$ cat config.mk
export PLATFORM = ihp-sg13g2
export DESIGN_NAME = pipe_ex_stage
export DESIGN_NICKNAME = d
export VERILOG_FILES = /design/src/rtl/pipe_ex_stage.sv
export SDC_FILE = /design/constraint.sdc
export NUM_CORES = 1
export LEC_CHECK = 0
export BUFFER_PORTS_ARGS = -buffer_cell sg13g2_buf_2
export CAP_MARGIN = 20
export CORE_MARGIN = 35
export CORE_UTILIZATION = 63
export DETAILED_ROUTE_END_ITERATION = 6
export PLACE_DENSITY = 0.84
export SYNTH_ARGS = -nofsm -noshare
export SYNTH_HDL_FRONTEND = slang
export SYNTH_SLANG_ARGS = --single-unit
$ cat constraint.sdc
create_clock -name clk -period 5.04 [get_ports clk]
set_input_delay 0.756 -clock clk [delete_from_list [all_inputs] [get_ports clk]]
set_output_delay 0.756 -clock clk [all_outputs]
set_load 0.02 [all_outputs]
$ cat src/rtl/pipe_ex_stage.sv
// Execute stage with MEM/WB forwarding, load-use bubble insertion, an iterative
// shift-add multiplier and the EX/MEM pipeline register.
module pipe_ex_stage #(
  parameter int unsigned WIDTH = 32,
  parameter int unsigned REGW  = 5
) (
  input  logic             clk,
  input  logic             clrn,
  input  logic             ex_valid,
  input  logic             ex_wreg,
  input  logic             ex_m2reg,
  input  logic             ex_wmem,
  input  logic [3:0]       ex_aluc,
  input  logic             ex_shift,
  input  logic             ex_aluimm,
  input  logic [REGW-1:0]  ex_rs,
  input  logic [REGW-1:0]  ex_rt,
  input  logic [REGW-1:0]  ex_wn,
  input  logic [WIDTH-1:0] ex_qa,
  input  logic [WIDTH-1:0] ex_qb,
  input  logic [WIDTH-1:0] ex_imm,
  input  logic             wb_wreg,
  input  logic [REGW-1:0]  wb_wn,
  input  logic [WIDTH-1:0] wb_data,
  output logic             ex_stall,
  output logic             mem_valid,
  output logic             mem_wreg,
  output logic             mem_m2reg,
  output logic             mem_wmem,
  output logic [REGW-1:0]  mem_wn,
  output logic [WIDTH-1:0] mem_alu,
  output logic [WIDTH-1:0] mem_di,
  output logic             mem_z
);

  localparam int unsigned SHW  = $clog2(WIDTH);
  localparam int unsigned CNTW = SHW + 1;

  typedef enum logic [1:0] {S_IDLE, S_MUL, S_DONE} state_t;

  state_t            state_q, state_d;
  logic [CNTW-1:0]   cnt_q, cnt_d;
  logic [WIDTH-1:0]  acc_q, acc_d;
  logic [WIDTH-1:0]  mcand_q, mcand_d;
  logic [WIDTH-1:0]  mplier_q, mplier_d;
  logic              mem_valid_q, mem_valid_d;
  logic              mem_wreg_q, mem_wreg_d;
  logic              mem_m2reg_q, mem_m2reg_d;
  logic              mem_wmem_q, mem_wmem_d;
  logic [REGW-1:0]   mem_wn_q, mem_wn_d;
  logic [WIDTH-1:0]  mem_alu_q, mem_alu_d;
  logic [WIDTH-1:0]  mem_di_q, mem_di_d;
  logic              mem_z_q, mem_z_d;

  logic [WIDTH-1:0]  fa, fb, alua, alub, alu_r;
  logic [SHW-1:0]    sh;
  logic              mem_fwd_ok, wb_fwd_ok, hazard, mul_start, stall_c;

  // Operand forwarding: MEM beats WB beats register file; r0 never forwarded.
  always_comb begin
    mem_fwd_ok = mem_valid_q & mem_wreg_q & ~mem_m2reg_q & (mem_wn_q != '0);
    wb_fwd_ok  = wb_wreg & (wb_wn != '0);
    if (mem_fwd_ok && (mem_wn_q == ex_rs))   fa = mem_alu_q;
    else if (wb_fwd_ok && (wb_wn == ex_rs))  fa = wb_data;
    else                                     fa = ex_qa;
    if (mem_fwd_ok && (mem_wn_q == ex_rt))   fb = mem_alu_q;
    else if (wb_fwd_ok && (wb_wn == ex_rt))  fb = wb_data;
    else                                     fb = ex_qb;
    alua = ex_shift  ? ex_imm : fa;
    alub = ex_aluimm ? ex_imm : fb;
    sh   = alua[SHW-1:0];
  end

  // Load-use detection against a load sitting in MEM.
  always_comb begin
    hazard = ex_valid & mem_valid_q & mem_m2reg_q & mem_wreg_q & (mem_wn_q != '0) &
             ((~ex_shift & (mem_wn_q == ex_rs)) |
              ((~ex_aluimm | ex_wmem) & (mem_wn_q == ex_rt)));
    mul_start = ex_valid & (ex_aluc == 4'd10) & ~hazard;
  end

  // Single-cycle ALU; multiply results come from the iterative unit instead.
  always_comb begin
    alu_r = '0;
    case (ex_aluc)
      4'd0: alu_r = alua + alub;
      4'd1: alu_r = alua - alub;
      4'd2: alu_r = alua & alub;
      4'd3: alu_r = alua | alub;
      4'd4: alu_r = alua ^ alub;
      4'd5: alu_r = alub << (WIDTH / 2);
      4'd6: alu_r = alub << sh;
      4'd7: alu_r = alub >> sh;
      4'd8: alu_r = $signed(alub) >>> sh;
      4'd9: alu_r = {{(WIDTH-1){1'b0}}, ($signed(alua) < $signed(alub))};
      default: alu_r = '0;
    endcase
  end

  // Multiplier FSM and EX/MEM next-state; bubbles by default.
  always_comb begin
    state_d     = state_q;
    cnt_d       = cnt_q;
    acc_d       = acc_q;
    mcand_d     = mcand_q;
    mplier_d    = mplier_q;
    stall_c     = 1'b0;
    mem_valid_d = 1'b0;
    mem_wreg_d  = 1'b0;
    mem_m2reg_d = 1'b0;
    mem_wmem_d  = 1'b0;
    mem_wn_d    = ex_wn;
    mem_alu_d   = alu_r;
    mem_di_d    = fb;
    mem_z_d     = (alu_r == '0);
    case (state_q)
      S_IDLE: begin
        if (hazard) begin
          stall_c = 1'b1;
        end else if (mul_start) begin
          stall_c  = 1'b1;
          mcand_d  = alua;
          mplier_d = alub;
          acc_d    = '0;
          cnt_d    = '0;
          state_d  = S_MUL;
        end else begin
          mem_valid_d = ex_valid;
          mem_wreg_d  = ex_valid & ex_wreg;
          mem_m2reg_d = ex_valid & ex_m2reg;
          mem_wmem_d  = ex_valid & ex_wmem;
        end
      end
      S_MUL: begin
        stall_c = 1'b1;
        if (mplier_q[0]) acc_d = acc_q + mcand_q;
        mcand_d  = mcand_q << 1;
        mplier_d = mplier_q >> 1;
        cnt_d    = cnt_q + CNTW'(1);
        if (cnt_q == CNTW'(WIDTH - 1)) state_d = S_DONE;
      end
      S_DONE: begin
        mem_valid_d = ex_valid;
        mem_wreg_d  = ex_valid & ex_wreg;
        mem_m2reg_d = ex_valid & ex_m2reg;
        mem_wmem_d  = ex_valid & ex_wmem;
        mem_alu_d   = acc_q;
        mem_z_d     = (acc_q == '0);
        state_d     = S_IDLE;
      end
      default: state_d = S_IDLE;
    endcase
  end

  // Stall is held low during reset so upstream is never frozen by stale state.
  assign ex_stall = clrn & stall_c;

  // State and pipeline register with synchronous active-low reset.
  always_ff @(posedge clk) begin
    if (!clrn) begin
      state_q     <= S_IDLE;
      cnt_q       <= '0;
      acc_q       <= '0;
      mcand_q     <= '0;
      mplier_q    <= '0;
      mem_valid_q <= 1'b0;
      mem_wreg_q  <= 1'b0;
      mem_m2reg_q <= 1'b0;
      mem_wmem_q  <= 1'b0;
      mem_wn_q    <= '0;
      mem_alu_q   <= '0;
      mem_di_q    <= '0;
      mem_z_q     <= 1'b0;
    end else begin
      state_q     <= state_d;
      cnt_q       <= cnt_d;
      acc_q       <= acc_d;
      mcand_q     <= mcand_d;
      mplier_q    <= mplier_d;
      mem_valid_q <= mem_valid_d;
      mem_wreg_q  <= mem_wreg_d;
      mem_m2reg_q <= mem_m2reg_d;
      mem_wmem_q  <= mem_wmem_d;
      mem_wn_q    <= mem_wn_d;
      mem_alu_q   <= mem_alu_d;
      mem_di_q    <= mem_di_d;
      mem_z_q     <= mem_z_d;
    end
  end

  assign mem_valid = mem_valid_q;
  assign mem_wreg  = mem_wreg_q;
  assign mem_m2reg = mem_m2reg_q;
  assign mem_wmem  = mem_wmem_q;
  assign mem_wn    = mem_wn_q;
  assign mem_alu   = mem_alu_q;
  assign mem_di    = mem_di_q;
  assign mem_z     = mem_z_q;

endmodule

$ cat ihp-sg13g2_excerpts/config.mk
# Some lines of ihp-sg13g2/config.mk
# A value set with ?= is a default, which the design's own settings replace.
export DONT_USE_CELLS += \
sg13g2_lgcp_1 \
sg13g2_sighold \
sg13g2_slgcp_1 \
sg13g2_dfrbp_2
export IO_PLACER_V ?= Metal2
export IO_PLACER_H ?= Metal3
export CORE_MARGIN ?= 17.5
export PLACE_DENSITY ?= 0.65
export MIN_ROUTING_LAYER    ?= Metal2
export MAX_ROUTING_LAYER    ?= Metal5
$ cat ihp-sg13g2_excerpts/tech.lef
# Some lines of ihp-sg13g2/lef/sg13g2_tech.lef
LAYER Metal1
  TYPE ROUTING ;
  DIRECTION HORIZONTAL ;
  PITCH 0.42 ;
  WIDTH 0.16 ;
END Metal1
LAYER Metal2
  TYPE ROUTING ;
  DIRECTION VERTICAL ;
  PITCH 0.48 ;
  WIDTH 0.20 ;
END Metal2
LAYER Metal3
  TYPE ROUTING ;
  DIRECTION HORIZONTAL ;
  PITCH 0.42 ;
  WIDTH 0.20 ;
END Metal3
LAYER Metal4
  TYPE ROUTING ;
  DIRECTION VERTICAL ;
  PITCH 0.48 ;
  WIDTH 0.20 ;
END Metal4
LAYER Metal5
  TYPE ROUTING ;
  DIRECTION HORIZONTAL ;
  PITCH 0.42 ;
  WIDTH 0.20 ;
END Metal5
# Some lines of ihp-sg13g2/lef/sg13g2_stdcell.lef
SITE CoreSite
  CLASS CORE ;
  SIZE 0.48 BY 3.78 ;
END CoreSite
$ cat ihp-sg13g2_excerpts/setRC.tcl
# Some lines of ihp-sg13g2/setRC.tcl
# kohm/um and pF/um, for estimates until the routed wires are extracted.
set_layer_rc -layer Metal2 -resistance 2.53519E-03 -capacitance 1.69121E-04
set_layer_rc -layer Metal3 -resistance 1.54329E-03 -capacitance 1.82832E-04
set_layer_rc -layer Metal4 -resistance 6.31424E-04 -capacitance 1.66454E-04
set_layer_rc -layer Metal5 -resistance 6.84051E-04 -capacitance 8.57431E-05
set_wire_rc -signal -resistance 2.07259E-03 -capacitance 1.73072E-04
set_wire_rc -clock -resistance 2.48603E-03 -capacitance 1.44812E-04
$ cat ihp-sg13g2_excerpts/cells.lib
/* An excerpt, not the whole library; the values are those that the flow read. It holds, for a
   selection of cell families, the type with the most total area after synthesis (run 1). Some cells
   of the worst setup path after layout (run 1) are included. Some of that path's arcs have their
   delay table, with only the index points near the path's slews and loads. Further tables are
   examples, with their first few index points only. Other cells, attributes and tables are omitted.
   */
/* ihp-sg13g2/lib/sg13g2_stdcell_typ_1p20V_25C.lib */
library (sg13g2_stdcell_typ_1p20V_25C) {
  delay_model : table_lookup;
  capacitive_load_unit (1,pf);
  leakage_power_unit : "1pW";
  time_unit : "1ns";
  voltage_unit : "1V";
  input_threshold_pct_fall : 50;
  input_threshold_pct_rise : 50;
  nom_temperature : 25;
  nom_voltage : 1.2;
  output_threshold_pct_fall : 50;
  output_threshold_pct_rise : 50;
  slew_lower_threshold_pct_fall : 20;
  slew_lower_threshold_pct_rise : 20;
  slew_upper_threshold_pct_fall : 80;
  slew_upper_threshold_pct_rise : 80;
  operating_conditions (sg13g2_stdcell_typ_1p20V_25C) {
    process : 1;
    temperature : 25;
    voltage : 1.2;
  }
  lu_table_template (TIMING_DELAY_7x7ds1) {
    variable_1 : input_net_transition;
    variable_2 : total_output_net_capacitance;
  }
  power_lut_template (passive_POWER_7x1ds1) {
    variable_1 : input_transition_time;
  }
  cell (sg13g2_a21oi_2) {
    area : 14.5152;
    pin (Y) {
      direction : "output";
      function : "!((A1*A2)+B1)";
      max_capacitance : 0.6;
      timing () {
        related_pin : "A1";
        timing_sense : negative_unate;
        timing_type : combinational;
        cell_fall (TIMING_DELAY_7x7ds1) {
          index_1 ("0.174, 0.3294");
          index_2 ("0.001, 0.0468, 0.078");
          values ( \
            "0.0806653, 0.212489, 0.280869", \
            "0.103948, 0.270867, 0.350547" \
          );
        }
      }
    }
    pin (A1) {
      direction : "input";
      capacitance : 0.00581304;
    }
    pin (A2) {
      direction : "input";
      capacitance : 0.00608028;
    }
    pin (B1) {
      direction : "input";
      capacitance : 0.00564011;
    }
  }
  cell (sg13g2_and3_1) {
    area : 12.7008;
    pin (X) {
      direction : "output";
      function : "(A*B*C)";
      max_capacitance : 0.3;
      timing () {
        related_pin : "A";
        timing_sense : positive_unate;
        timing_type : combinational;
        cell_fall (TIMING_DELAY_7x7ds1) {
          index_1 ("0.0966, 0.174");
          index_2 ("0.0234, 0.039, 0.0648");
          values ( \
            "0.153547, 0.18865, 0.246168", \
            "0.177467, 0.212699, 0.270265" \
          );
        }
      }
    }
    pin (A) {
      direction : "input";
      capacitance : 0.00253572;
    }
    pin (B) {
      direction : "input";
      capacitance : 0.00251441;
    }
    pin (C) {
      direction : "input";
      capacitance : 0.00252248;
    }
  }
  cell (sg13g2_buf_1) {
    area : 7.2576;
    cell_leakage_power : 110.317;
    pin (X) {
      direction : "output";
      function : "A";
      max_capacitance : 0.3;
    }
    pin (A) {
      direction : "input";
      capacitance : 0.00226339;
    }
  }
  cell (sg13g2_buf_2) {
    area : 9.072;
    pin (X) {
      direction : "output";
      function : "A";
      max_capacitance : 0.6;
      timing () {
        related_pin : "A";
        timing_sense : positive_unate;
        timing_type : combinational;
        cell_rise (TIMING_DELAY_7x7ds1) {
          index_1 ("0.0186, 0.0966, 0.174");
          index_2 ("0.001, 0.0468, 0.078");
          values ( \
            "0.0560683, 0.126202, 0.169967", \
            "0.0935084, 0.164723, 0.20844", \
            "0.117733, 0.190429, 0.234213" \
          );
        }
      }
    }
    pin (A) {
      direction : "input";
      capacitance : 0.00261926;
    }
  }
  cell (sg13g2_dfrbpq_1) {
    area : 48.9888;
    cell_leakage_power : 510.516;
    pin (Q) {
      direction : "output";
      function : "IQ";
      max_capacitance : 0.3;
    }
    pin (CLK) {
      direction : "input";
      capacitance : 0.00276968;
      internal_power () {
        rise_power (passive_POWER_7x1ds1) {
          index_1 ("0.0186, 0.0966, 0.174");
          values ( \
            "0.0110468, 0.0106605, 0.0106869" \
          );
        }
      }
    }
    pin (D) {
      direction : "input";
      capacitance : 0.00141962;
    }
    pin (RESET_B) {
      direction : "input";
      capacitance : 0.00508666;
    }
    ff (IQ,IQN) {
      clear : "RESET_B'";
      clocked_on : "CLK";
      next_state : "D";
    }
  }
  cell (sg13g2_mux2_1) {
    area : 18.144;
    cell_leakage_power : 246.339;
    pin (X) {
      direction : "output";
      function : "(!S*A0)+(S*A1)";
      max_capacitance : 0.3;
    }
    pin (A0) {
      direction : "input";
      capacitance : 0.00278055;
    }
    pin (A1) {
      direction : "input";
      capacitance : 0.00288461;
    }
    pin (S) {
      direction : "input";
      capacitance : 0.00505031;
    }
  }
  cell (sg13g2_nand4_1) {
    area : 10.8864;
    pin (Y) {
      direction : "output";
      function : "!(A*B*C*D)";
      max_capacitance : 0.3;
      timing () {
        related_pin : "A";
        timing_sense : negative_unate;
        timing_type : combinational;
        cell_fall (TIMING_DELAY_7x7ds1) {
          index_1 ("0.0186, 0.0966, 0.174");
          index_2 ("0.001, 0.0234");
          values ( \
            "0.0571422, 0.23621", \
            "0.0832838, 0.269501", \
            "0.101703, 0.302745" \
          );
        }
      }
    }
    pin (A) {
      direction : "input";
      capacitance : 0.00287103;
    }
    pin (B) {
      direction : "input";
      capacitance : 0.00301034;
    }
    pin (C) {
      direction : "input";
      capacitance : 0.00302907;
    }
    pin (D) {
      direction : "input";
      capacitance : 0.00299934;
    }
  }
  cell (sg13g2_nor3_1) {
    area : 9.072;
    pin (Y) {
      direction : "output";
      function : "!(A+B+C)";
      max_capacitance : 0.3;
      timing () {
        related_pin : "B";
        timing_sense : negative_unate;
        timing_type : combinational;
        cell_fall (TIMING_DELAY_7x7ds1) {
          index_1 ("0.0966, 0.174, 0.3294");
          index_2 ("0.001, 0.0234");
          values ( \
            "0.0555303, 0.123415", \
            "0.071386, 0.158705", \
            "0.0924749, 0.211859" \
          );
        }
      }
    }
    pin (A) {
      direction : "input";
      capacitance : 0.00301098;
    }
    pin (B) {
      direction : "input";
      capacitance : 0.00302226;
    }
    pin (C) {
      direction : "input";
      capacitance : 0.00289876;
    }
  }
  cell (sg13g2_o21ai_1) {
    area : 9.072;
    cell_leakage_power : 126.64;
    pin (Y) {
      direction : "output";
      function : "!((A1+A2)*B1)";
      max_capacitance : 0.3;
    }
    pin (A1) {
      direction : "input";
      capacitance : 0.00337155;
    }
    pin (A2) {
      direction : "input";
      capacitance : 0.0033406;
    }
    pin (B1) {
      direction : "input";
      capacitance : 0.00320963;
    }
  }
  cell (sg13g2_or4_1) {
    area : 14.5152;
    pin (X) {
      direction : "output";
      function : "(A+B+C+D)";
      max_capacitance : 0.3;
      timing () {
        related_pin : "C";
        timing_sense : positive_unate;
        timing_type : combinational;
        cell_rise (TIMING_DELAY_7x7ds1) {
          index_1 ("0.0186, 0.0966");
          index_2 ("0.001, 0.0234, 0.039");
          values ( \
            "0.0632132, 0.130249, 0.173918", \
            "0.102769, 0.170499, 0.214187" \
          );
        }
      }
    }
    pin (A) {
      direction : "input";
      capacitance : 0.00258785;
    }
    pin (B) {
      direction : "input";
      capacitance : 0.00249715;
    }
    pin (C) {
      direction : "input";
      capacitance : 0.00246439;
    }
    pin (D) {
      direction : "input";
      capacitance : 0.00238229;
    }
  }
}
## Use of the excerpt's cells after synthesis (run 1)

Instances and area:

| cell | number | area (um^2) |
|---|---|---|
| dfrbpq_1 | 178 | 8720.0 |
| o21ai_1 | 410 | 3719.5 |
| mux2_1 | 164 | 2975.6 |
| buf_1 | 348 | 2525.6 |
| nor3_1 | 70 | 635.0 |
| buf_2 | 53 | 480.8 |
| and3_1 | 22 | 279.4 |
| nand4_1 | 25 | 272.2 |
| or4_1 | 9 | 130.6 |
| a21oi_2 | 4 | 58.1 |
| types not in the excerpt (24) | 1812 | 18311.3 |
| total | 3095 | 38108.2 |

## Slew, load and delay along the final worst setup path (run 1)

With extracted wires. A load is pins plus wire; the timer also models wire resistance, so a delay can differ from the table's value at that load.

| launch | value |
|---|---|
| path type | input-to-reg |
| arrival at the input port | 0.7560 ns |

Arc by arc:

| cell | arc | edges | wire delay to the input (ns) | slew at the input (ns) | fanout | output load (pF) | cell delay (ns) | arrival at the output (ns) |
|---|---|---|---|---|---|---|---|---|
| buf_2 | A to X | rise to rise | 0.0001 | 0.0002 | 3 | 0.0210 | 0.0776 | 0.8337 |
| or4_1 | C to X | rise to rise | 0.0001 | 0.0519 | 1 | 0.0063 | 0.0960 | 0.9298 |
| o21ai_1 | A2 to Y | rise to fall | 0.0000 | 0.0382 | 5 | 0.0214 | 0.1336 | 1.0635 |
| buf_1 | A to X | fall to fall | 0.0002 | 0.1398 | 5 | 0.0208 | 0.1473 | 1.2110 |
| nor3_1 | A to Y | fall to rise | 0.0003 | 0.0744 | 8 | 0.0400 | 0.4408 | 1.6520 |
| a221oi_1 | B2 to Y | rise to fall | 0.0008 | 0.5190 | 2 | 0.0174 | 0.2754 | 1.9282 |
| o21ai_1 | A1 to Y | fall to rise | 0.0005 | 0.1978 | 7 | 0.0311 | 0.3450 | 2.2736 |
| nor2b_1 | B_N to Y | rise to rise | 0.0003 | 0.3342 | 2 | 0.0091 | 0.2061 | 2.4800 |
| nor3_1 | B to Y | rise to fall | 0.0001 | 0.1187 | 2 | 0.0099 | 0.0893 | 2.5693 |
| nor3_2 | B to Y | fall to rise | 0.0001 | 0.0584 | 4 | 0.0254 | 0.1875 | 2.7570 |
| a21oi_2 | A1 to Y | rise to fall | 0.0004 | 0.2001 | 5 | 0.0263 | 0.1602 | 2.9175 |
| a21oi_1 | A2 to Y | fall to rise | 0.0005 | 0.1197 | 3 | 0.0144 | 0.1714 | 3.0894 |
| a21o_1 | B1 to X | rise to rise | 0.0002 | 0.1532 | 3 | 0.0160 | 0.1490 | 3.2386 |
| nand4_1 | B to Y | rise to fall | 0.0003 | 0.0774 | 2 | 0.0080 | 0.1473 | 3.3862 |
| and3_1 | A to X | fall to fall | 0.0001 | 0.1297 | 4 | 0.0320 | 0.1827 | 3.5689 |
| o21ai_1 | A2 to Y | fall to rise | 0.0008 | 0.1061 | 5 | 0.0399 | 0.3695 | 3.9392 |
| a22oi_1 | B1 to Y | rise to fall | 0.0010 | 0.4130 | 2 | 0.0191 | 0.2426 | 4.1828 |
| buf_1 | A to X | fall to fall | 0.0004 | 0.1875 | 6 | 0.0277 | 0.1757 | 4.3589 |
| o21ai_1 | A1 to Y | fall to rise | 0.0003 | 0.0932 | 3 | 0.0123 | 0.1753 | 4.5345 |
| a21o_1 | A1 to X | rise to rise | 0.0001 | 0.1552 | 1 | 0.0057 | 0.1508 | 4.6855 |
| nand4_1 | A to Y | rise to fall | 0.0001 | 0.0405 | 2 | 0.0158 | 0.1838 | 4.8694 |
| nand3_1 | B to Y | fall to rise | 0.0003 | 0.2012 | 1 | 0.0040 | 0.0900 | 4.9597 |
| nor2b_1 | B_N to Y | rise to rise | 0.0000 | 0.0667 | 1 | 0.0090 | 0.1397 | 5.0994 |

| at the end point | value |
|---|---|
| arrival | 5.0995 ns |
| data required time | 5.2876 ns |
| path slack | 0.1880 ns |

==> results of run 1 <==
-- registers in the layout, indices dropped and copies added, names as in the netlist, 2 cells and up --
signal / flops
mem_di: 32
mem_alu: 32
mcand_q: 32
state_q: 2
mem_wn: 5
acc_q: 32
cnt_q: 6
mplier_q: 32
-- Yosys cell counts --
cell type,count
mux2_1,164
tiehi,1
or3_1,12
xor2_1,39
inv_1,92
nand2_1,299
a21oi_1,229
nor3_1,70
a21oi_2,4
nand4_1,25
mux4_1,45
a22oi_1,86
nor4_2,3
buf_4,18
a21o_1,46
and3_1,22
buf_2,53
nor2b_1,21
a221oi_1,123
buf_1,348
nand3_1,79
or4_1,9
nor4_1,66
o21ai_1,410
xnor2_1,69
or2_1,26
and2_1,97
nand2b_1,93
buf_8,4
nor2_1,338
and4_1,14
dfrbpq_1,178
nor3_2,1
nand3b_1,11
-- cell families after synthesis --
logic type / after synthesis / synth area share
AO/OA/AOI/OAI: 898 / 0.2403
XOR/XNOR: 108 / 0.04114
buffers and inverters: 515 / 0.1014
flip-flops: 178 / 0.2288
multiplexers: 209 / 0.1231
other: 1 / 0.0001904
AND/OR/NAND/NOR: 1186 / 0.2651
-- worst register-to-register path, delay by kind of cell, from the launching register on --
| family | cells | stage delay (ns) |
|---|---|---|
| AND/OR/NAND/NOR | 7 | 1.41 |
| AO/OA/AOI/OAI | 11 | 2.19 |
| XOR/XNOR | 2 | 0.24 |
| flip-flops | 1 | 0.22 |
| buffers and inverters | 2 | 0.34 |
-- report_power, final --
| part | internal, mW | switching, mW |
|---|---|---|
| sequential | 1.99 | 0.0404 |
| combinational | 0.537 | 0.867 |
| clock | 0.953 | 0.527 |
-- layout make-up --
type | count | area [um2]
tie | 178 | 1292
clock buffer | 49 | 1504
inverter | 92 | 500.8
multi-input combinational | 2401 | 25520
timing repair buffer | 600 | 4899
sequential | 178 | 8720
fill | 2947 | 16940
clock inverter | 14 | 76.20
-- per-layer routing --
metal   track usage  vias up  share of wire
Metal2       0.3598    12060           0.41
Metal4      0.03361      179           0.15
Metal5     0.004274        -          0.013
Metal1            -    11660              -
Metal3       0.2439     2422           0.43
-- per-stage QoR --
stage          std cells  power [mW]
2_1_floorplan       3272       2.981
3_3_place_gp        3449       3.349
3_5_place_dp        3449       3.383
4_1_cts             3512       4.851
5_1_grt             3512       5.053
6_report            3512       4.918
-- worst paths after layout --
path         startpoint     endpoint  slack, ns  cells past startpoint
max            wb_wn[4]  mem_alu[30]       0.19                     23
min            cnt_q[4]     cnt_q[4]       0.29                      2
min reg2reg    cnt_q[4]     cnt_q[4]       0.29                      2
max reg2reg   mem_wn[4]        mem_z       0.49                     22
==> Implementation_results.wiki, run 1 <==
{| class="wikitable"
! Metric !! Value
|-
| Max Clock Skew || 0.02349 ns
|-
| Total number of nets in the final design || 3661
|-
| Post-DR wirelength/cell || 35.60 um
|-
| Metal2 Routed Length || 51180 um
|-
| Vias in the first global route || 23860
|-
| Metal4 Routed Length || 18890 um
|-
| Effective utilization at floorplan || 0.6410
|-
| CP max-delay cell || nor3_1
|-
| Maximum number of pins on one net before global-route repair || 17
|-
| Post-layout util || 0.7151
|-
| RSZ-0062 raised after global routing || no
|-
| WL Metal3 || 53280 um
|-
| Smallest hold slack || 0.2883 ns
|-
| Final Slew Violations || 0
|-
| Global route total overflow || 0
|-
| Slew HR || 0.7592
|-
| DP Worst Slack || 0.03679 ns
|-
| Most used cell, CP || o21ai_1
|-
| Postcts setup bufs || 0
|-
| Sinks on the clock net || 178
|-
| Latest clock arrival within the worst-skew pair || 0.40 ns
|-
| Height of the die || 316.0 um
|-
| Clock root buffer || buf_8
|-
| Largest cells by area after synthesis || dfrbpq_1, o21ai_1, mux2_1, buf_1, nor2_1
|-
| Capturing element type of the critical path || flop
|-
| Hold buffer count at CTS || 0
|-
| Total CTS buffers || 49
|-
| Pwr dens || 115.7 nW/um2
|-
| CTS clock-pin slew for the worst setup and hold paths || 0.04 ns
|-
| Antenna fix cells || 0
|-
| Maximum operating frequency || 0.2061 GHz
|-
| Number of optimization iterations in the first detailed-route pass || 5
|-
| Total Neg Setup Slack || 0 ns
|-
| Total buffers and inverters traversed by the critical path || 3
|-
| Number of antenna violations at the first check in global routing || 0
|-
| Required arrival time at the worst endpoint || 5.29 ns
|-
| Final routed DRC violation total || 0
|-
| Number of tap instances || 0
|-
| Arrival time of the worst setup path || 5.10 ns
|-
| Kind of cell adding the most delay to the critical path || compound AO/OA/AOI/OAI gates
|-
| Transition time at the pin with the least slew margin || 0.6039 ns
|-
| GPL Wtd Cong || 0.7153
|-
| Number of distinct library cells after synthesis || 34
|-
| Sequential element share of the synthesized area || 0.2288
|-
| Number of top-level design ports || 236
|-
| Die area || 99830 um2
|-
| Post-Synthesis Mean Instance Area || 12.31 um2
|-
| Remaining antenna violation count after routing || 0
|-
| Number of failing hold endpoints at the final stage || 0
|-
| Post-synthesis to final-layout area growth || 11.55%
|-
| Total of cells resized after clock tree synthesis || 0
|-
| Type of element launching the critical path || primary input
|-
| Final cell area excluding filler cells || 42510 um2
|-
| Total Wirelength || 125000 um
|-
| H-tree depth || 5
|-
| Standby leakage power || 1291 nW
|-
| Final setup margin || 0.1880 ns
|-
| Deepest clock path buffer count || 3
|-
| DRT iter0 DRCs || 3352
|-
| Path type of the worst setup path || primary input to flop
|-
| Critical Path, Cell by Cell || buf_2 > or4_1 > o21ai_1 > buf_1 > nor3_1 > a221oi_1 > o21ai_1 > nor2b_1 > nor3_1 > nor3_2 > a21oi_2 > a21oi_1 > a21o_1 > nand4_1 > and3_1 > o21ai_1 > a22oi_1 > buf_1 > o21ai_1 > a21o_1 > nand4_1 > nand3_1 > nor2b_1
|-
| Worst min path class || flop to flop
|-
| Global-route wire length before repair || 179500 um
|-
| Via total after detailed routing || 26320
|-
| DP Area || 40930 um2
|-
| Port Buffers || 235
|-
| Chip width || 316.0 um
|-
| Total track usage || 0.1569
|-
| Number of endpoints failing setup at the final stage || 0
|-
| Most common cell after layout, fill and taps aside || o21ai_1
|-
| Synth Warn # || 1
|-
| Max-cap check violation count || 0
|-
| Crit Path Max Fanout || 8
|-
| Via-per-instance ratio || 7.495
|-
| Delay of the slowest cell on the worst path || 0.44 ns
|-
| Layout cell share with drive strength beyond 1 || 0.09083
|-
| Cells after synthesis || 3095
|-
| Max-fanout violation count || 1
|-
| Area of the core region || 59450 um2
|-
| CTS tree || built
|-
| Peak ir drop on the vdd network || 0.002616 V
|-
| Sum of net half-perimeters after detailed placement || 104300 um
|-
| Synth Register Bits || 178
|-
| Area fraction of the dominant cell type after synthesis || 0.2288
|-
| Highest-count cells in the layout ignoring fill and taps || o21ai_1, nor2_1, buf_1
|-
| Run status || finished with violations
|-
| Synth area leader || dfrbpq_1
|-
| Total standard cell area after synthesis || 38110 um2
|-
| Final critical-path share of the clock period || 0.9627
|-
| Row count || 64
|-
| Violated checks || max-fanout violations
|-
| Final Critical Period || 4.852 ns
|}
No activity file was read; power rests on OpenSTA's default activity.
==> inputs of run 2 (changes only) <==
- CORE_MARGIN: 35 -> 25
==> Implementation_results.wiki, run 2 (synthesis gave the netlist of run 1 again) <==
{| class="wikitable"
! Metric !! Value
|-
| Post-DR wirelength/cell || 35.46 um
|-
| Crit. Startpoint || wb_wn[2]
|-
| Chip width || 296.0 um
|-
| Type of element launching the critical path || primary input
|-
| Highest-count cells in the layout ignoring fill and taps || o21ai_1, buf_1, nor2_1
|-
| Length in cells of the worst reg-to-reg path || 22
|-
| Final Slew Violations || 0
|-
| Sinks on the clock net || 178
|-
| Metal2 Resource Use GR || 0.4089
|-
| Part of the total power dissipated in the clock network || 0.300
|-
| Via-per-instance ratio || 7.534
|-
| Max Clock Skew || 0.01467 ns
|-
| Total track usage || 0.1777
|-
| Height of the die || 296.0 um
|-
| GPL Wtd Cong || 0.7297
|-
| Global-route wire length before repair || 181200 um
|-
| Total Wirelength || 124300 um
|-
| Final-layout fill cell count || 2969
|-
| Number of top-level design ports || 236
|-
| Worst min path class || flop to flop
|-
| Register-to-Register Setup Slack || 0.49 ns
|-
| Total Neg Setup Slack || 0 ns
|-
| Most common cell after layout, fill and taps aside || o21ai_1
|-
| Number of endpoints failing setup at the final stage || 0
|-
| Hold buffer count at CTS || 0
|-
| Total CTS buffers || 49
|-
| Number of optimization iterations in the first detailed-route pass || 6
|-
| Post-Layout Cell Count || 3505
|-
| Peak ir drop on the vdd network || 0.002742 V
|-
| RSZ-0062 raised after global routing || no
|-
| Deepest clock path buffer count || 3
|-
| Arrival time of the worst setup path || 5.05 ns
|-
| NetSw || 1.436 mW
|-
| Die area || 87590 um2
|-
| Number of tap instances || 0
|-
| Pint || 3.479 mW
|-
| Max-fanout violation count || 1
|-
| Smallest hold slack || 0.2929 ns
|-
| Latest clock arrival within the worst-skew pair || 0.40 ns
|-
| Final Critical Period || 4.785 ns
|-
| GRT busiest layer || Metal2
|-
| DRT iter0 DRCs || 3198
|-
| Run status || finished with violations
|-
| Postcts setup bufs || 0
|-
| End point of the critical path || mem_z
|-
| Vias in the first global route || 24040
|-
| Global route total overflow || 0
|-
| Slew HR || 0.7260
|-
| Total number of nets in the final design || 3654
|-
| Overall power after layout || 4.916 mW
|-
| Port Buffers || 235
|-
| Row count || 64
|-
| CTS clock-pin slew for the worst setup and hold paths || 0.04 ns
|-
| Combinational share of power || 0.287
|-
| CTS tree || built
|-
| Transition time at the pin with the least slew margin || 0.6871 ns
|-
| Worst flop-to-flop path endpoint || mem_z
|-
| Maximum operating frequency || 0.2090 GHz
|-
| Capturing element type of the critical path || flop
|-
| Global routing usage on Metal4 || 0.04406
|-
| Seq pwr share || 0.414
|-
| Number of cells after detailed placement || 3442
|-
| Final critical-path share of the clock period || 0.9495
|-
| Layout cell share with drive strength beyond 1 || 0.08873
|-
| Remaining antenna violation count after routing || 0
|-
| Area of the core region || 59340 um2
|-
| Sum of net half-perimeters after detailed placement || 102900 um
|-
| Required arrival time at the worst endpoint || 5.31 ns
|-
| Max-cap check violation count || 0
|-
| Net switching fraction of the power || 0.2922
|-
| Reg-to-Reg Start || mem_wn[1]
|-
| Metal3 Resource Use GR || 0.2691
|-
| Number of cells traversed by the worst hold path || 2
|-
| Pwr dens || 115.9 nW/um2
|-
| Antenna fix cells || 0
|-
| Number of failing hold endpoints at the final stage || 0
|-
| Crit Path Max Fanout || 8
|-
| Post-synthesis to final-layout area growth || 11.28%
|-
| Via total after detailed routing || 26410
|-
| H-tree depth || 5
|-
| Final routed DRC violation total || 0
|-
| Number of antenna violations at the first check in global routing || 0
|-
| Maximum number of pins on one net before global-route repair || 17
|-
| Effective utilization at floorplan || 0.6423
|-
| Standby leakage power || 1286 nW
|-
| Violated checks || max-fanout violations
|-
| Path type of the worst setup path || primary input to flop
|-
| Total of cells resized after clock tree synthesis || 0
|-
| Clock root buffer || buf_8
|}
-- run 2: critical path, cell delays in order --
cell	delay, ns
buf_2	0.07
or4_1	0.09
o21ai_1	0.11
buf_1	0.16
nor3_1	0.42
a221oi_1	0.21
o21ai_1	0.40
buf_2	0.26
buf_1	0.27
buf_1	0.20
mux4_1	0.20
mux2_1	0.19
mux2_1	0.15
nand2_1	0.05
a21oi_1	0.07
nor4_1	0.47
buf_1	0.17
and4_1	0.19
nand3_1	0.10
nor4_1	0.22
nand4_1	0.17
o21ai_1	0.11
-- run 2: metrics by stage --
stage                     instance area (um2)    util  setup slack [ns]
after floorplan                         39400       -            0.8556
after CTS                               42410  0.7147            0.4583
after global placement                  40830  0.6881            0.1662
after detailed placement                40830  0.6881           0.05538
after global routing                    42410  0.7147           0.02347
final                                   42410  0.7147            0.2547
-- run 2: worst min-delay path by stage --
| stage | start | end | slack [ns] |
|---|---|---|---|
| finish | cnt_q[4] | cnt_q[4] | 0.29 |
| global route | cnt_q[4] | cnt_q[4] | 0.31 |
| CTS | cnt_q[4] | cnt_q[4] | 0.29 |
| detailed placement | cnt_q[4] | cnt_q[4] | 0.28 |
| global placement | cnt_q[4] | cnt_q[4] | 0.28 |
| floorplan | cnt_q[4] | cnt_q[4] | 0.26 |
-- run 2: area by class of cell --
class	count	area (um2)	share of cell area
Inverter	92	500.8	0.01181
Sequential cell	178	8720	0.2056
Clock buffer	49	1504	0.03547
Tie cell	178	1292	0.03046
Multi-Input combinational cell	2401	25520	0.6018
Timing Repair Buffer	593	4795	0.1131
Clock inverter	14	76.20	0.001797
-- run 2: power by group through the flow --
stage | Combinational, mW | Clock [mW] | Sequential (mW)
after floorplan | 0.928 | 0 | 2.05
after global placement | 1.30 | 0 | 2.05
after detailed placement | 1.33 | 0 | 2.05
after CTS | 1.34 | 1.47 | 2.03
after global routing | 1.48 | 1.55 | 2.04
final | 1.41 | 1.47 | 2.03
-- run 2: per-layer routing --
layer   vias up  wire length, um  part of all wire
Metal2    11980            49590              0.40
Metal4      235            20090              0.16
Metal5        -             2495             0.020
Metal1    11650                -                 -
Metal3     2549            52120              0.42
==> inputs of run 3 (changes only) <==
- clock period: 5.04 -> 4.5 ns (I/O delays scaled with it)
==> Implementation_results.wiki, run 3 (synthesis gave the netlist of run 1 again) <==
{| class="wikitable"
! Metric !! Value
|-
| Vias in the first global route || 24610
|-
| Maximum number of pins on one net before global-route repair || 17
|-
| Arrival time of the worst setup path || 4.73 ns
|-
| Final routed DRC violation total || 0
|-
| DP Worst Slack || -0.1906 ns
|-
| Die area || 87590 um2
|-
| Maximum operating frequency || 0.2234 GHz
|-
| WL Metal3 || 53740 um
|-
| Total CTS buffers || 49
|-
| Capturing element type of the critical path || flop
|-
| CTS clock-pin slew for the worst setup and hold paths || 0.03 ns
|-
| Number of endpoints failing setup at the final stage || 0
|-
| DRT iter0 DRCs || 3464
|-
| Post-DR wirelength/cell || 34.98 um
|-
| Final-layout fill cell count || 2924
|-
| Transition time at the pin with the least slew margin || 0.6788 ns
|-
| Total Neg Setup Slack || 0 ns
|-
| Total Wirelength || 126500 um
|-
| Post-Layout Cell Count || 3617
|-
| Area of all sequential standard cells || 8720 um2
|-
| Most used cell, CP || o21ai_1
|-
| Chip width || 296.0 um
|-
| Number of failing hold endpoints at the final stage || 0
|-
| Antenna fix cells || 0
|-
| Slew HR || 0.7293
|-
| Metal4 Routed Length || 19890 um
|-
| Total buffers and inverters traversed by the critical path || 6
|-
| Highest-count cells in the layout ignoring fill and taps || buf_1, o21ai_1, nor2_1
|-
| Deepest clock path buffer count || 3
|-
| Pwr dens || 128.0 nW/um2
|-
| Height of the die || 296.0 um
|-
| Number of antenna violations at the first check in global routing || 0
|-
| Max-fanout violation count || 1
|-
| Layout cell share with drive strength beyond 1 || 0.09511
|-
| Via-per-instance ratio || 7.391
|-
| Delay of the slowest cell on the worst path || 0.29 ns
|-
| Required arrival time at the worst endpoint || 4.76 ns
|-
| Violated checks || max-fanout violations
|-
| Final critical-path share of the clock period || 0.9945
|-
| Effective utilization at floorplan || 0.6423
|-
| Sinks on the clock net || 178
|-
| CTS tree || built
|-
| Max-cap check violation count || 0
|-
| Total track usage || 0.1809
|-
| Most common cell after layout, fill and taps aside || buf_1
|-
| Standby leakage power || 1231 nW
|-
| Worst min path class || flop to flop
|-
| Crit Path Max Fanout || 8
|-
| Latest clock arrival within the worst-skew pair || 0.40 ns
|-
| Type of element launching the critical path || primary input
|-
| Peak ir drop on the vdd network || 0.003908 V
|-
| Row count || 64
|-
| Total number of nets in the final design || 3766
|-
| Max Clock Skew || 0.02693 ns
|-
| Number of optimization iterations in the first detailed-route pass || 7
|-
| Run status || finished with violations
|-
| Final Slew Violations || 0
|-
| Sum of net half-perimeters after detailed placement || 105000 um
|-
| Via total after detailed routing || 26730
|-
| Post-synthesis to final-layout area growth || 13.91%
|-
| Global route total overflow || 0
|-
| Metal2 Routed Length || 50780 um
|-
| Area of the core region || 59340 um2
|-
| Number of cells after detailed placement || 3545
|-
| RSZ-0062 raised after global routing || no
|-
| Kind of cell adding the most delay to the critical path || simple AND/OR/NAND/NOR gates
|-
| Final Critical Period || 4.475 ns
|-
| Clock root buffer || buf_8
|-
| GPL Wtd Cong || 0.7153
|-
| Path type of the worst setup path || primary input to flop
|-
| CP max-delay cell || o21ai_1
|-
| Number of tap instances || 0
|-
| Final setup margin || 0.02464 ns
|-
| Port Buffers || 235
|-
| Remaining antenna violation count after routing || 0
|-
| Area of the multi-input gates || 25530 um2
|-
| Global-route wire length before repair || 184300 um
|-
| H-tree depth || 5
|-
| Number of top-level design ports || 236
|}
==> run 3: cell types whose count changed in the layout (fill, tap and decap cells not counted), sizes merged <==
cell	change
buf	+112
==> run 3: where the power goes <==
group / switching [mW] / internal, mW / total, mW
registers: 0.0488 / 2.23 / 2.28
logic: 0.989 / 0.631 / 1.62
clock network: 0.587 / 1.07 / 1.66
==> run 3: worst paths after layout <==
kind         depth (start not counted)       end  slack, ns       from
max reg2reg                         23     mem_z       0.32  mem_wn[2]
min                                  2  cnt_q[4]       0.30   cnt_q[4]
max                                 25     mem_z       0.02   wb_wn[2]
min reg2reg                          2  cnt_q[4]       0.30   cnt_q[4]
==> run 3: tightest hold or removal path, delay by kind of cell (launching register included) <==
kind,cells,cell delay (ns)
flops,1,0.18
compound gates,1,0.05
simple gates,1,0.04
==> run 3: repair_timing <==
| item | CTS | global route |
|---|---|---|
| hold buffers | 0 | 0 |
| setup buffers | 0 | 9 |
| gates resized for setup | 0 | 1 |
| endpoints found under the setup margin | 0 | 3 |
==> run 3: area by class of cell <==
class | instances | area share
clock buffer | 49 | 0.03465
clock inverter | 14 | 0.001755
inverter | 92 | 0.01154
multi-input combinational | 2401 | 0.5880
sequential | 178 | 0.2009
tie | 178 | 0.02976
timing repair buffer | 705 | 0.1334
==> run 3: per-stage QoR <==
| step | power (mW) | instance area (um2) | utilization | hold slack, ns |
|---|---|---|---|---|
| 2_1_floorplan | 3.339 | 39400 | - | 0.2645 |
| 3_3_place_gp | 3.791 | 41750 | 0.7036 | 0.2751 |
| 3_5_place_dp | 3.830 | 41750 | 0.7036 | 0.2873 |
| 4_1_cts | 5.475 | 43330 | 0.7302 | 0.2952 |
| 5_1_grt | 5.715 | 43410 | 0.7316 | 0.3161 |
| 6_report | 5.556 | 43410 | 0.7316 | 0.2968 |
==> run 3: metal layers <==
metal,vias up,share of wire,GRT usage
Metal3,2562,0.42,0.2787
Metal2,12110,0.40,0.4065
Metal5,-,0.017,0.006281
Metal4,204,0.16,0.04937
Metal1,11860,-,-
